==> src/rtl/leb128_u32_stream_decoder_pkg.sv <==
// Shared types and constants for the LEB128 u32 stream decoder.
// Holds the FSM state enum, the byte window size and the continuation bit index.
package leb128_u32_stream_decoder_pkg;

  typedef enum logic [1:0] {
    COLLECT = 2'd0,
    EMIT    = 2'd1,
    DRAIN   = 2'd2
  } state_e;

  localparam int MAX_BYTES = 5;
  localparam int CONT_BIT  = 7;
  localparam int WIN_W     = 8 * MAX_BYTES;

endpackage

==> src/rtl/leb128_u32_stream_decoder_unpack.sv <==
// Combinational LEB128 unpack of a 5-byte window, byte 0 in the MSB slot.
// Value is the low N bits of the payload sum; len is terminator index + 1 (5 if none).
module unpack_unsigned
  import leb128_u32_stream_decoder_pkg::*;
#(
  parameter int N = 32
) (
  input  logic [WIN_W-1:0] win,
  output logic [N-1:0]     value,
  output logic [2:0]       len
);

  logic [7*MAX_BYTES-1:0] acc;
  logic                   unused_hi;

  // Gather the 7-bit payloads, byte 0 least significant.
  always_comb begin
    acc = '0;
    for (int i = 0; i < MAX_BYTES; i++) begin
      acc[7*i +: 7] = win[8*(MAX_BYTES-1-i) +: 7];
    end
  end

  assign value     = acc[N-1:0];
  assign unused_hi = ^acc[7*MAX_BYTES-1:N];

  // Length is set by the first byte with a clear continuation flag.
  always_comb begin
    len = 3'(MAX_BYTES);
    for (int i = MAX_BYTES - 1; i >= 0; i--) begin
      if (!win[8*(MAX_BYTES-1-i) + CONT_BIT]) begin
        len = 3'(i + 1);
      end
    end
  end

endmodule

==> src/rtl/leb128_u32_stream_decoder.sv <==
// Streaming LEB128 unsigned 32-bit decoder with valid/ready on both sides.
// Define LEB128_ERR_CHECK_EN to flag overlong and overflowing encodings.
module leb128_u32_stream_decoder
  import leb128_u32_stream_decoder_pkg::*;
#(
  parameter int N = 32
) (
  input  logic         clk,
  input  logic         rst,
  input  logic [7:0]   in_data,
  input  logic         in_valid,
  output logic         in_ready,
  output logic [N-1:0] out_data,
  output logic [2:0]   out_len,
  output logic         out_err,
  output logic         out_valid,
  input  logic         out_ready
);

  state_e           state_q, state_d;
  logic [2:0]       cnt_q, cnt_d;
  logic [WIN_W-1:0] win_q, win_d;
  logic             err_q, err_d;

  logic [N-1:0]     dec_value;
  logic [2:0]       dec_len;
  logic             fire_in;
  logic             last;
  logic             cont;
  logic             emit;

  unpack_unsigned #(.N(N)) u_unpack (
    .win   (win_q),
    .value (dec_value),
    .len   (dec_len)
  );

  assign emit      = (state_q == EMIT);
  assign in_ready  = !emit;
  assign out_valid = emit;
  assign out_data  = emit ? dec_value : '0;
  assign out_len   = emit ? cnt_q : 3'd0;
  assign out_err   = emit & err_q;

  assign fire_in = in_valid && in_ready;
  assign last    = (cnt_q == 3'(MAX_BYTES - 1));
  assign cont    = in_data[CONT_BIT];

  // Next-state: collect bytes, emit on terminator, drain overlong tails.
  always_comb begin
    state_d = state_q;
    cnt_d   = cnt_q;
    win_d   = win_q;
    err_d   = err_q;
    unique case (state_q)
      COLLECT: begin
        if (fire_in) begin
          for (int i = 0; i < MAX_BYTES; i++) begin
            if (cnt_q == 3'(i)) begin
              win_d[8*(MAX_BYTES-1-i) +: 8] = in_data;
            end
          end
          cnt_d = cnt_q + 3'd1;
`ifdef LEB128_ERR_CHECK_EN
          if (last && cont) begin
            state_d = DRAIN;
            win_d   = '0;
          end else if (!cont) begin
            state_d = EMIT;
            err_d   = last && (|in_data[6:4]);
          end
`else
          if (!cont || last) begin
            state_d = EMIT;
          end
`endif
        end
      end
      DRAIN: begin
        if (fire_in && !cont) begin
          state_d = EMIT;
          err_d   = 1'b1;
        end
      end
      EMIT: begin
        if (out_ready) begin
          state_d = COLLECT;
          cnt_d   = '0;
          win_d   = '0;
          err_d   = 1'b0;
        end
      end
      default: begin
        state_d = COLLECT;
        cnt_d   = '0;
        win_d   = '0;
        err_d   = 1'b0;
      end
    endcase
  end

  // State register with synchronous reset.
  always_ff @(posedge clk) begin
    if (rst) begin
      state_q <= COLLECT;
      cnt_q   <= '0;
      win_q   <= '0;
      err_q   <= 1'b0;
    end else begin
      state_q <= state_d;
      cnt_q   <= cnt_d;
      win_q   <= win_d;
      err_q   <= err_d;
    end
  end

`ifndef SYNTHESIS
  a_len_xcheck: assert property (
    @(posedge clk) disable iff (rst)
    (emit && !err_q) |-> (dec_len == cnt_q)
  );
`endif

endmodule

==> config.mk <==
export PLATFORM = ihp-sg13g2
export DESIGN_NAME = leb128_u32_stream_decoder
export DESIGN_NICKNAME = d
export VERILOG_FILES = /design/src/rtl/leb128_u32_stream_decoder_pkg.sv /design/src/rtl/leb128_u32_stream_decoder_unpack.sv /design/src/rtl/leb128_u32_stream_decoder.sv
export SDC_FILE = /design/constraint.sdc
export NUM_CORES = 1
export LEC_CHECK = 0
export BUFFER_PORTS_ARGS = -buffer_cell sg13g2_buf_2
export CAP_MARGIN = 25
export CORE_MARGIN = 25
export CORE_UTILIZATION = 42
export CTS_CLUSTER_DIAMETER = 80
export DETAILED_ROUTE_END_ITERATION = 10
export PLACE_DENSITY = 0.73
export SYNTH_ARGS = -nofsm -noshare
export SYNTH_HDL_FRONTEND = slang
export SYNTH_HIERARCHICAL = 1
export SYNTH_SLANG_ARGS = --single-unit
==> constraint.sdc <==
create_clock -name clk -period 0.9 [get_ports clk]
set_input_delay 0.09 -clock clk [delete_from_list [all_inputs] [get_ports clk]]
set_output_delay 0.09 -clock clk [all_outputs]
set_load 0.02 [all_outputs]
# Word-level counts from Yosys, hierarchy flattened
# Index checks and enable logic that the tools add are counted.
# Widths: inputs -> output; s select.
word_totals:
  regBits: 38
  latchBits: 0
  mem_bits_rw: 0
  romBits: 0
  in_bits: 12
  output_inout_bits: 38
  word_cells: 63
  mem_count: 0
classes:
  addsub: 1
  multipliers: 0
  n_div: 0
  n_lt_le_gt_ge: 0
  n_eq_ne: 15
  shift: 0
  muxes: 21
  bitwise_logic: 3
  reduce_logical: 15
ops:
  columns: ["cell", "n"]
  rows:
  - ["$pmux 39 s3", 1]
  - ["$mux 39", 2]
  - ["$mux 32", 1]
  - ["$mux 8", 4]
  - ["$reduce_and 4->1", 6]
  - ["$ne 2x2->1 const B", 9]
  - ["$mux 3", 3]
  - ["$pmux 3 s3", 1]
  - ["$mux 2", 4]
  - ["$mux 7", 1]
  - ["$eq 3x2->1 const B", 2]
  - ["$pmux 2 s3", 1]
  - ["$reduce_and 3->1", 2]
  - ["$add 3x1->3 const B", 1]
  - ["$eq 3x1->1 const B", 1]
  - ["$eq 3x3->1 const B", 1]
  - ["$logic_not 3->1", 1]
  - ["$pmux 1 s3", 1]
  - ["$eq 2x1->1 const B", 1]
  - ["$eq 2x2->1 const B", 1]
  - ["$logic_and 1x1->1", 2]
  - ["$logic_not 1->1", 2]
  - ["$logic_not 2->1", 1]
  - ["$mux 1", 2]
  - ["3 further kinds", 4]

# Logic depth before layout (Yosys ltp)
# Gate-level depths: netlist of run 1.
logic_depth:
  depth_word: 6
  mapped_depth: 7
  depth_no_buf: 4

# By module
# The synthesis of run 1 kept the hierarchy.
modules_own_cells:
  columns: ["mod", "instances", "cells_per_inst", "area_per_inst_um2", "seq_area_each_um2"]
  rows:
  - ["leb128_u32_stream_decoder", 1, 288, 4565.0, 2155.5]
  - ["unpack_unsigned", 1, 37, 281.2, 0.0]

# Least setup slack after synthesis of run 1
# OpenSTA, ideal clock, no wires.
synth_timing:
  kind: "flip-flop to flip-flop"
  start: "register state_q[0]"
  end: "register win_q[30]"
  setup_ns: 0.126
  arrival_time_ns: 0.953
  required_time_ns: 0.774
  setup_slack_ns: -0.179
  stages_incl_launch_ff: 8
  n_path_buf: 3
  synth_period_minus_slack_ns: 1.079
  path_cell_list: "dfrbpq_1 > buf_8 > or2_1 > or3_1 > buf_4 > buf_8 > mux2_1 > a21oi_2"
synth_between:
  elab_chain_len: 5
  word_cells_on_any_way: 11
  classes_between: "eq/ne: 5; mux: 1; bitwise: 1; reduce/logical: 4"
synth_rtl:
  columns: ["element", "line", "rtl"]
  rows:
  - ["start: declaration", "leb128_u32_stream_decoder.sv:20", "state_e state_q, state_d;"]
  - ["start signal: assignment", "leb128_u32_stream_decoder.sv:110", "state_q <= state_d;"]
  - ["$eq 2x1->1", "leb128_u32_stream_decoder.sv:38, leb128_u32_stream_decoder.sv:55", null]
  - ["$logic_not 1->1", "leb128_u32_stream_decoder.sv:39", "assign in_ready = !emit;"]
  - ["$logic_and 1x1->1", "leb128_u32_stream_decoder.sv:45", "assign fire_in = in_valid && in_ready;"]
  - ["$ne 2x2->1 (no line)", null, null]
  - ["$reduce_and 4->1 (no line)", null, null]
  - ["end signal: assignment", "leb128_u32_stream_decoder.sv:112", "win_q <= win_d;"]
  - ["end: declaration", "leb128_u32_stream_decoder.sv:22", "logic [WIN_W-1:0] win_q, win_d;"]
# Parallel ways exist; a longest one is shown, timed or not.
# A chain may end at the register's enable or synchronous reset.

# Worst setup path in the final report of run 1
layout_timing:
  start: "register state_q[0]"
  end: "register win_q[18]"
# Same word-level chain as after synthesis.

==> results of run 1 <==
## sequential cells by signal, indices dropped and copies added, names as in the netlist
register,count
cnt_q,3
state_q,1
win_q,32
## power groups by stage
stage / registers (mW) / logic, mW / clock network [mW]
after floorplan: 2.30 / 0.287 / 0
after global placement: 2.31 / 0.364 / 0
after detailed placement: 2.31 / 0.369 / 0
after CTS: 2.29 / 0.432 / 0.790
after global routing: 2.30 / 0.547 / 0.857
final: 2.29 / 0.510 / 0.772
## stage by stage
stage | setup TNS, ns | cells | hold WS, ns
4_1_cts | -2.39 | 372 | 0.0341
3_3_place_gp | -0.267 | 354 | 0.280
6_report | -2.86 | 374 | 0.0534
5_1_grt | -6.18 | 374 | 0.0306
2_1_floorplan | -0.465 | 319 | 0.194
3_5_place_dp | -1.24 | 354 | 0.282
## routing by layer
metal | up-vias | global-route usage | part of all wire
Metal5 | - | 0 | 0.0024
Metal4 | 3 | 0.000209 | 0.034
Metal3 | 65 | 0.0860 | 0.41
Metal2 | 926 | 0.148 | 0.55
Metal1 | 1072 | - | -
## how the worst max path moves through the flow
stage          startpoint           to  slack [ns]  depth (start not counted)
2_1_floorplan  state_q[0]    win_q[30]       -0.13                          7
3_3_place_gp     cnt_q[0]    win_q[28]       -0.03                          5
3_5_place_dp     cnt_q[0]    win_q[16]        -0.1                          5
4_1_cts        state_q[0]  out_data[7]       -0.07                          5
5_1_grt        state_q[0]  out_data[9]       -0.13                          5
6_report       state_q[0]    win_q[18]       -0.09                          6
## critical path: cells and delay by family (launching register included)
kind | cells | cell delay [ns]
buffers and inverters | 2 | 0.24
multiplexers | 1 | 0.14
AND/OR/NAND/NOR | 2 | 0.20
AO/OA/AOI/OAI | 1 | 0.06
flip-flops | 1 | 0.22
## cell type report
cell class	count	area, um2	share of cell area
clock buffer	9	131	0.0235
clock inverter	4	21.8	0.00391
inverter	4	34.5	0.00619
multi-input combinational	184	2000	0.358
sequential	36	1770	0.318
tie	37	269	0.0482
timing repair buffer	100	1350	0.242
## timing repair
| item | CTS | global route |
|---|---|---|
| setup buffers | 5 | 4 |
| pin swaps | 13 | 26 |
| endpoints found under the setup margin | 58 | 71 |
| gates resized for setup | 42 | 43 |
| hold endpoints to repair | 0 | 0 |
==> run summary, run 1 <==
max-fanout violation count -> 0
Avg Synthesized Cell Area -> 14.5 um2
Placement Cell Area -> 4720 um2
cell area after technology mapping -> 4130 um2
post-synthesis cell count -> 284
failing checks -> negative setup slack
height of the chip -> 149 um
wire length on Metal4 -> 311 um
Routed Antenna Nets -> 0
Critical-path top delay cell -> dfrbpq_2
net count of the finished layout -> 384
reg2reg setup slack -> -0.09 ns
initial antenna violation count -> 0
cell row count -> 25
delay of the slowest critical-path stage -> 0.22 ns
Tapcell Cnt -> 0
status -> finished with violations
routability congestion estimate -> 0.499
RSZ-0062 raised after global routing -> true
Area growth, synth to finish -> 34.9%
horizontal extent of the die -> 149 um
root buf cell -> buf_4
overall global routing resource usage -> 0.0567
Final Cycle Share -> 1.10
post-route cell area -> 5570 um2
FILL cells -> 495
number of synthesis warnings -> 4
worst-case setup slack after placement -> -0.0970 ns
share of the core filled with cells in the final layout -> 0.599
clock input transition at the sequential cells of the worst setup and hold paths -> 0.04 ns
leading cell type in the layout, fill and taps excluded -> buf_2
initial core utilization -> 0.444
# clock sinks -> 36
part of the total power dissipated in sequential elements -> 0.642
endpoint arrival time on the critical path -> 1.09 ns
routed vias -> 2066
Metal3 wire length -> 3.82 mm
number of stages on the worst hold path -> 2
Die Area -> 22200 um2
H-tree levels -> 3
maximum resistive drop on vdd -> 6.33 mV
CTS tree -> built
maxcap violations -> 0
I/O Pins -> 50
Via density -> 5.52
hold_buf cts -> 0
remaining design rule violation count -> 0
Detailed Routing Iterations Pass 1 -> 5
portion of total power attributed to combinational logic -> 0.143
latest clock arrival within the worst-skew pair -> 0.23 ns
fmax -> 1.01 GHz
worst reg-to-reg path cell count -> 6
total wire length -> 9.23 mm
count of input and output buffers -> 48
half-perimeter wire length of the detailed placement result -> 6.93 mm
maximum number of pins on one net before global-route repair -> 9
Hold Path Sink -> win_q[3]
r2r endpoint -> win_q[18]
minimum setup slack in the final design -> -0.0890 ns
Max FO, Critical Path -> 8
required time worst endpoint -> 1.00 ns
number of hold violations in the final report -> 0
net switching power of the design -> 0.680 mW
average wire length per cell after detail routing -> 24.7 um
Num CTS Buffers -> 9
capturing element type of the critical path -> flip-flop
Crit Reg-Reg Startpoint -> state_q[0]
min-delay worst type -> input port to flip-flop
initial DRC count -> 116
final setup violation count -> 61
sequence of cells on the critical path -> buf_8, nor2_2, nand3_1, buf_4, mux2_1, a21oi_2
switching share of power -> 0.190
worst relative slew slack -> 0.941
internal cell power -> 2.90 mW
origin of the worst min-delay path -> rst
Metal2 WL -> 5.08 mm
wire length of the first global-routing pass -> 13.6 mm
critical path class -> flip-flop to flip-flop
grt ovf -> 0
clock tree buffer depth -> 2
transition at the pin with the smallest max-transition slack -> 0.148 ns
leakage power summed over all cells -> 275 nW
worst setup skew after layout -> 0.00409 ns
PD cells -> 642 nW/um2
Core Area -> 9300 um2
final worst path period need -> 0.989 ns
share of layout cells above drive strength 1 -> 0.337
via count of the first global-routing pass -> 2123
type of origin of the critical path -> flip-flop
leading cell types in the layout, fill and taps excluded -> buf_2 (47), tiehi (36), and2_1 (33), nand2_1 (32), dfrbpq_1 (32)
fraction of power consumed by the clock network -> 0.216
antenna cells -> 0
max-slew violation count -> 0
Tot Pwr -> 3.58 mW
Note: power is estimated with default switching activity, not from simulation.
==> run 2, diff against run 1 <==
--- a/config.mk
+++ b/config.mk
@@ -7,11 +7,12 @@
 export LEC_CHECK = 0
 export BUFFER_PORTS_ARGS = -buffer_cell sg13g2_buf_2
 export CAP_MARGIN = 25
+export CORE_ASPECT_RATIO = 1.25
 export CORE_MARGIN = 25
 export CORE_UTILIZATION = 42
 export CTS_CLUSTER_DIAMETER = 80
 export DETAILED_ROUTE_END_ITERATION = 10
-export PLACE_DENSITY = 0.73
+export PLACE_DENSITY = 0.66
 export SYNTH_ARGS = -nofsm -noshare
 export SYNTH_HDL_FRONTEND = slang
 export SYNTH_HIERARCHICAL = 1
==> run summary, run 2 (synthesis gave the netlist of run 1 again) <==
maximum resistive drop on vdd -> 5.56 mV (-12%)
leakage power summed over all cells -> 270 nW (-2.1%)
Metal3 wire length -> 3.83 mm (+0.24%)
leading cell types in the layout, fill and taps excluded -> buf_2 (51), nand2_1 (36), tiehi (36), and2_1 (32), dfrbpq_1 (32)
initial core utilization -> 0.444 (about the same)
height of the chip -> 161 um (+7.8%)
Area growth, synth to finish -> 35.8%
RSZ-0062 raised after global routing -> true
CTS tree -> built
Final Cycle Share -> 1.16 (+0.0580)
Critical-path top delay cell -> dfrbpq_2
remaining design rule violation count -> 0 (unchanged)
Num CTS Buffers -> 9 (unchanged)
critical path class -> flip-flop to flip-flop
wire length on Metal4 -> 147 um (-53%)
Detailed Routing Iterations Pass 1 -> 4 (-1)
initial DRC count -> 81 (-30%)
maximum number of pins on one net before global-route repair -> 9 (unchanged)
root buf cell -> buf_4
delay of the slowest critical-path stage -> 0.21 ns (about the same)
Tapcell Cnt -> 0 (unchanged)
Routed Antenna Nets -> 0 (unchanged)
Fin Hold WS -> 0.0483 ns (-0.00511 ns)
top sig layer -> Metal4
maxcap violations -> 0 (unchanged)
max-slew violation count -> 0 (unchanged)
Biggest register -> win_q
number of flip-flops in the largest register -> 32 (unchanged)
sequence of cells on the critical path -> buf_2, or2_1, or3_1, buf_8, mux2_1, a21oi_2
worst relative slew slack -> 0.920 (-0.0205)
leading registers by flop count -> win_q: 32 flops, cnt_q: 3 flops, state_q: 1 flops
hold_buf cts -> 0 (unchanged)
number of hold violations in the final report -> 0 (unchanged)
status -> finished with violations
PD cells -> 639 nW/um2 (-0.53%)
cell row count -> 28 (+12%)
transition at the pin with the smallest max-transition slack -> 0.200 ns (+0.0515 ns)
total wire length -> 9.09 mm (-1.5%)
Metal2 WL -> 5.12 mm (+0.85%)
clock tree buffer depth -> 2 (unchanged)
fmax -> 0.960 GHz (-5.0%)
Die Area -> 22300 um2 (+0.28%)
post-route setup TNS -> -3.34 ns (-0.473 ns)
via count of the first global-routing pass -> 2121 (-0.094%)
antenna cells -> 0 (unchanged)
wire length of the first global-routing pass -> 14.2 mm (+4.5%)
# clock sinks -> 36 (unchanged)
Via density -> 5.31 (-3.9%)
average wire length per cell after detail routing -> 23.9 um (-3.0%)
type of origin of the critical path -> flip-flop
worst setup skew after layout -> 0.00579 ns (+0.00169 ns)
capturing element type of the critical path -> flip-flop
overall global routing resource usage -> 0.0577 (+0.00105)
min-delay worst type -> input port to flip-flop
routed vias -> 2018 (-2.3%)
routability congestion estimate -> 0.512 (+2.7%)
net count of the finished layout -> 390 (+1.6%)
H-tree levels -> 3 (unchanged)
count of input and output buffers -> 48 (unchanged)
failing checks -> negative setup slack
leading cell type in the layout, fill and taps excluded -> buf_2
required time worst endpoint -> 1.00 ns (about the same)
initial antenna violation count -> 0 (unchanged)
Tot Pwr -> 3.58 mW (+0.12%)
final setup violation count -> 54 (-11%)
half-perimeter wire length of the detailed placement result -> 7.00 mm (+1.1%)
Max FO, Critical Path -> 8 (unchanged)
I/O Pins -> 50 (unchanged)
final worst path period need -> 1.04 ns (+0.0522 ns)
minimum setup slack in the final design -> -0.141 ns (-0.0522 ns)
grt ovf -> 0 (unchanged)
share of layout cells above drive strength 1 -> 0.311 (-0.0264)
Core Area -> 9300 um2 (about the same)
max-fanout violation count -> 0 (unchanged)
horizontal extent of the die -> 139 um (-7.0%)
clock input transition at the sequential cells of the worst setup and hold paths -> 0.04 ns (about the same)
latest clock arrival within the worst-skew pair -> 0.23 ns (about the same)
endpoint arrival time on the critical path -> 1.14 ns (+0.05 ns)
## run 2: changes by cell type in the layout (fill, tap and decap cells not counted), sizes merged
cell  delta
buf      +6
## run 2: through the flow
step	cells	worst slack (ns)	area (um2)	util
6_report	380	-0.141	5600	0.603
5_1_grt	380	-0.191	5600	0.603
4_1_cts	381	-0.109	5390	0.580
3_5_place_dp	356	-0.0780	4770	0.513
3_3_place_gp	356	-0.0873	4770	0.513
2_1_floorplan	319	-0.127	4430	-
## run 2: worst paths after layout
path	start	endpoint	slack, ns	cells past startpoint
min	in_data[6]	win_q[38]	0.05	3
max reg2reg	state_q[0]	win_q[24]	-0.14	6
min reg2reg	win_q[10]	win_q[10]	0.30	2
max	state_q[0]	win_q[24]	-0.14	6
## run 2: where the power goes
part / internal [mW] / switching, mW
Clock: 0.379 / 0.393
Combinational: 0.281 / 0.239
Sequential: 2.26 / 0.0336
Total: 2.92 / 0.665
## run 2: final cells by class
class / instances / area (um2)
tie cells: 37 / 269
fillers: 509 / 3690
flip-flops and latches: 36 / 1770
multi-input cells: 184 / 1930
clock buffers: 9 / 131
repair buffers: 106 / 1460
clock inverters: 4 / 21.8
inverters: 4 / 23.6
## run 2: repair_timing
item                       4_1_cts  5_1_grt
hold endpoints to repair         0        0
resized for setup               50       30
setup endpoints to repair       67       71
setup buffers                   12        1
pin swaps                        8       13
## run 2: worst max-delay path: cells and delay by family (launching register included)
family / cells / cell delay [ns]
and+or+nand+nor: 2 / 0.30
DFF: 1 / 0.21
buffers and inverters: 2 / 0.19
muxes: 1 / 0.14
AOI/OAI and AO/OA: 1 / 0.08
## run 2: layer usage
| metal | global-route usage | vias to the layer above |
|---|---|---|
| Metal1 | - | 1083 |
| Metal2 | 0.153 | 900 |
| Metal3 | 0.0853 | 35 |
| Metal4 | 0 | 0 |
| Metal5 | 0 | - |
==> run 3, diff against run 2 <==
--- a/config.mk
+++ b/config.mk
@@ -13,6 +13,7 @@
 export CTS_CLUSTER_DIAMETER = 80
 export DETAILED_ROUTE_END_ITERATION = 10
 export PLACE_DENSITY = 0.66
+export SKIP_LAST_GASP = 1
 export SYNTH_ARGS = -nofsm -noshare
 export SYNTH_HDL_FRONTEND = slang
 export SYNTH_HIERARCHICAL = 1
==> run summary, run 3 (synthesis gave the netlist of run 1 again) <==
status -> finished with violations
failing checks -> negative setup slack
root buf cell -> buf_4
wire length on Metal4 -> 92 um (-37%)
leading cell types in the layout, fill and taps excluded -> buf_2 (51), nand2_1 (36), tiehi (36), and2_1 (32), dfrbpq_1 (32)
Hold Path Sink -> win_q[38]
average wire length per cell after detail routing -> 24.0 um (+0.11%)
Biggest register -> win_q
number of hold violations in the final report -> 0 (unchanged)
worst-case setup slack after placement -> -0.0780 ns (unchanged)
routability congestion estimate -> 0.512 (unchanged)
part of the total power dissipated in sequential elements -> 0.639 (about the same)
grt ovf -> 0 (unchanged)
final setup violation count -> 63 (+17%)
Core Area -> 9300 um2 (unchanged)
share of layout cells above drive strength 1 -> 0.311 (unchanged)
portion of total power attributed to combinational logic -> 0.145 (about the same)
Metal3 wire length -> 3.83 mm (about the same)
endpoint arrival time on the critical path -> 1.15 ns (about the same)
max-fanout violation count -> 0 (unchanged)
horizontal extent of the die -> 139 um (unchanged)
height of the chip -> 161 um (unchanged)
clock tree buffer depth -> 2 (unchanged)
Placement Cell Area -> 4770 um2 (unchanged)
worst relative slew slack -> 0.920 (about the same)
required time worst endpoint -> 1.00 ns (about the same)
total wire length -> 9.10 mm (+0.11%)
latest clock arrival within the worst-skew pair -> 0.23 ns (about the same)
number of placed instances with taps included -> 356 (unchanged)
maximum number of pins on one net before global-route repair -> 9 (unchanged)
number of standard cells in the final layout excluding fillers -> 380 (unchanged)
Metal2 WL -> 5.18 mm (+1.2%)
maximum resistive drop on vdd -> 5.54 mV (-0.20%)
Area growth, synth to finish -> 35.8% (unchanged)
max-slew violation count -> 0 (unchanged)
via count of the first global-routing pass -> 2121 (unchanged)
Crit Reg-Reg Startpoint -> state_q[0]
Max FO, Critical Path -> 8 (unchanged)
routed vias -> 2016 (-0.099%)
type of origin of the critical path -> flip-flop
PD cells -> 639 nW/um2 (about the same)
I/O Pins -> 50 (unchanged)
final worst path period need -> 1.05 ns (+0.00481 ns)
FILL cells -> 509 (unchanged)
minimum setup slack in the final design -> -0.146 ns (-0.00481 ns)
net switching power of the design -> 0.668 mW (+0.44%)
fmax -> 0.956 GHz (-0.46%)
fraction of power consumed by the clock network -> 0.216 (about the same)
critical path class -> flip-flop to flip-flop
initial DRC count -> 84 (+3.7%)
wire length of the first global-routing pass -> 14.2 mm (unchanged)
initial antenna violation count -> 0 (unchanged)
Num CTS Buffers -> 9 (unchanged)
capturing element type of the critical path -> flip-flop
leading registers by flop count -> win_q: 32 flops, cnt_q: 3 flops, state_q: 1 flops
switching share of power -> 0.186 (+0.000665)
initial core utilization -> 0.444 (unchanged)
half-perimeter wire length of the detailed placement result -> 7.00 mm (unchanged)
worst reg-to-reg path cell count -> 6 (unchanged)
maxcap violations -> 0 (unchanged)
post-route setup TNS -> -3.45 ns (-0.119 ns)
internal cell power -> 2.92 mW (about the same)
top sig layer -> Metal4
origin of the worst min-delay path -> in_data[6]
Critical-path top delay cell -> dfrbpq_2
sequence of cells on the critical path -> buf_2, or2_1, or3_1, buf_8, mux2_1, a21oi_2
remaining design rule violation count -> 0 (unchanged)
CTS tree -> built
Tot Pwr -> 3.58 mW (about the same)
Detailed Routing Iterations Pass 1 -> 4 (unchanged)
worst setup skew after layout -> 0.00613 ns (+0.000341 ns)
leading cell type in the layout, fill and taps excluded -> buf_2
Routed Antenna Nets -> 0 (unchanged)
count of input and output buffers -> 48 (unchanged)
r2r endpoint -> win_q[24]
min-delay worst type -> input port to flip-flop
transition at the pin with the smallest max-transition slack -> 0.200 ns (+0.000412 ns)
Fin Hold WS -> 0.0470 ns (-0.00132 ns)
cell row count -> 28 (unchanged)
# clock sinks -> 36 (unchanged)
number of stages on the worst hold path -> 3 (unchanged)
antenna cells -> 0 (unchanged)
clock input transition at the sequential cells of the worst setup and hold paths -> 0.04 ns (about the same)
net count of the finished layout -> 390 (unchanged)
RSZ-0062 raised after global routing -> true
hold_buf cts -> 0 (unchanged)
leakage power summed over all cells -> 270 nW (about the same)
Tapcell Cnt -> 0 (unchanged)
Die Area -> 22300 um2 (unchanged)
number of flip-flops in the largest register -> 32 (unchanged)
post-route cell area -> 5600 um2 (unchanged)
Final Cycle Share -> 1.16 (+0.00534)
Via density -> 5.31 (about the same)
share of the core filled with cells in the final layout -> 0.603 (unchanged)
overall global routing resource usage -> 0.0577 (unchanged)
delay of the slowest critical-path stage -> 0.21 ns (about the same)
H-tree levels -> 3 (unchanged)
reg2reg setup slack -> -0.15 ns (about the same)
-- run 3: cell counts in the layout (fill, tap and decap cells not counted) --
No cell type changed its count.
-- run 3: timing repair --
item,in CTS,in global routing
gates resized for setup,50,30
pin swaps,7,13
setup endpoints to repair,67,71
setup buffers,12,1
-- run 3: routing by layer --
metal   track usage  vias to the layer above
Metal1            -                     1085
Metal2        0.153                      902
Metal3       0.0853                       29
Metal4            0                        0
Metal5            0                        -
-- run 3: worst max-delay path by stage --
stage,slack [ns],end,startpoint,cells past startpoint
2_1_floorplan,-0.13,win_q[30],state_q[0],7
3_3_place_gp,-0.09,win_q[19],in_valid,6
3_5_place_dp,-0.08,win_q[20],in_valid,6
4_1_cts,-0.11,win_q[28],state_q[0],6
5_1_grt,-0.19,win_q[24],state_q[0],6
6_report,-0.15,win_q[24],state_q[0],6
-- run 3: power by group through the flow --
| stage | Clock [mW] | Combinational (mW) | Sequential [mW] |
|---|---|---|---|
| floorplan | 0 | 0.287 | 2.30 |
| global placement | 0 | 0.377 | 2.31 |
| detailed placement | 0 | 0.382 | 2.31 |
| CTS | 0.797 | 0.469 | 2.29 |
| global route | 0.872 | 0.565 | 2.29 |
| finish | 0.775 | 0.520 | 2.29 |
-- run 3: cell type report --
type / count / area (um2) / share of cell area
Tie cell: 37 / 269 / 0.0479
Timing Repair Buffer: 106 / 1460 / 0.260
Sequential cell: 36 / 1770 / 0.316
Clock buffer: 9 / 131 / 0.0233
Clock inverter: 4 / 21.8 / 0.00388
Multi-Input combinational cell: 184 / 1930 / 0.345
Inverter: 4 / 23.6 / 0.00421
-- run 3: critical path: cells and delay by family (launching register included) --
| family | cells | cell delay, ns |
|---|---|---|
| and+or+nand+nor | 2 | 0.30 |
| DFF | 1 | 0.21 |
| buffers and inverters | 2 | 0.19 |
| AOI/OAI and AO/OA | 1 | 0.08 |
| muxes | 1 | 0.14 |
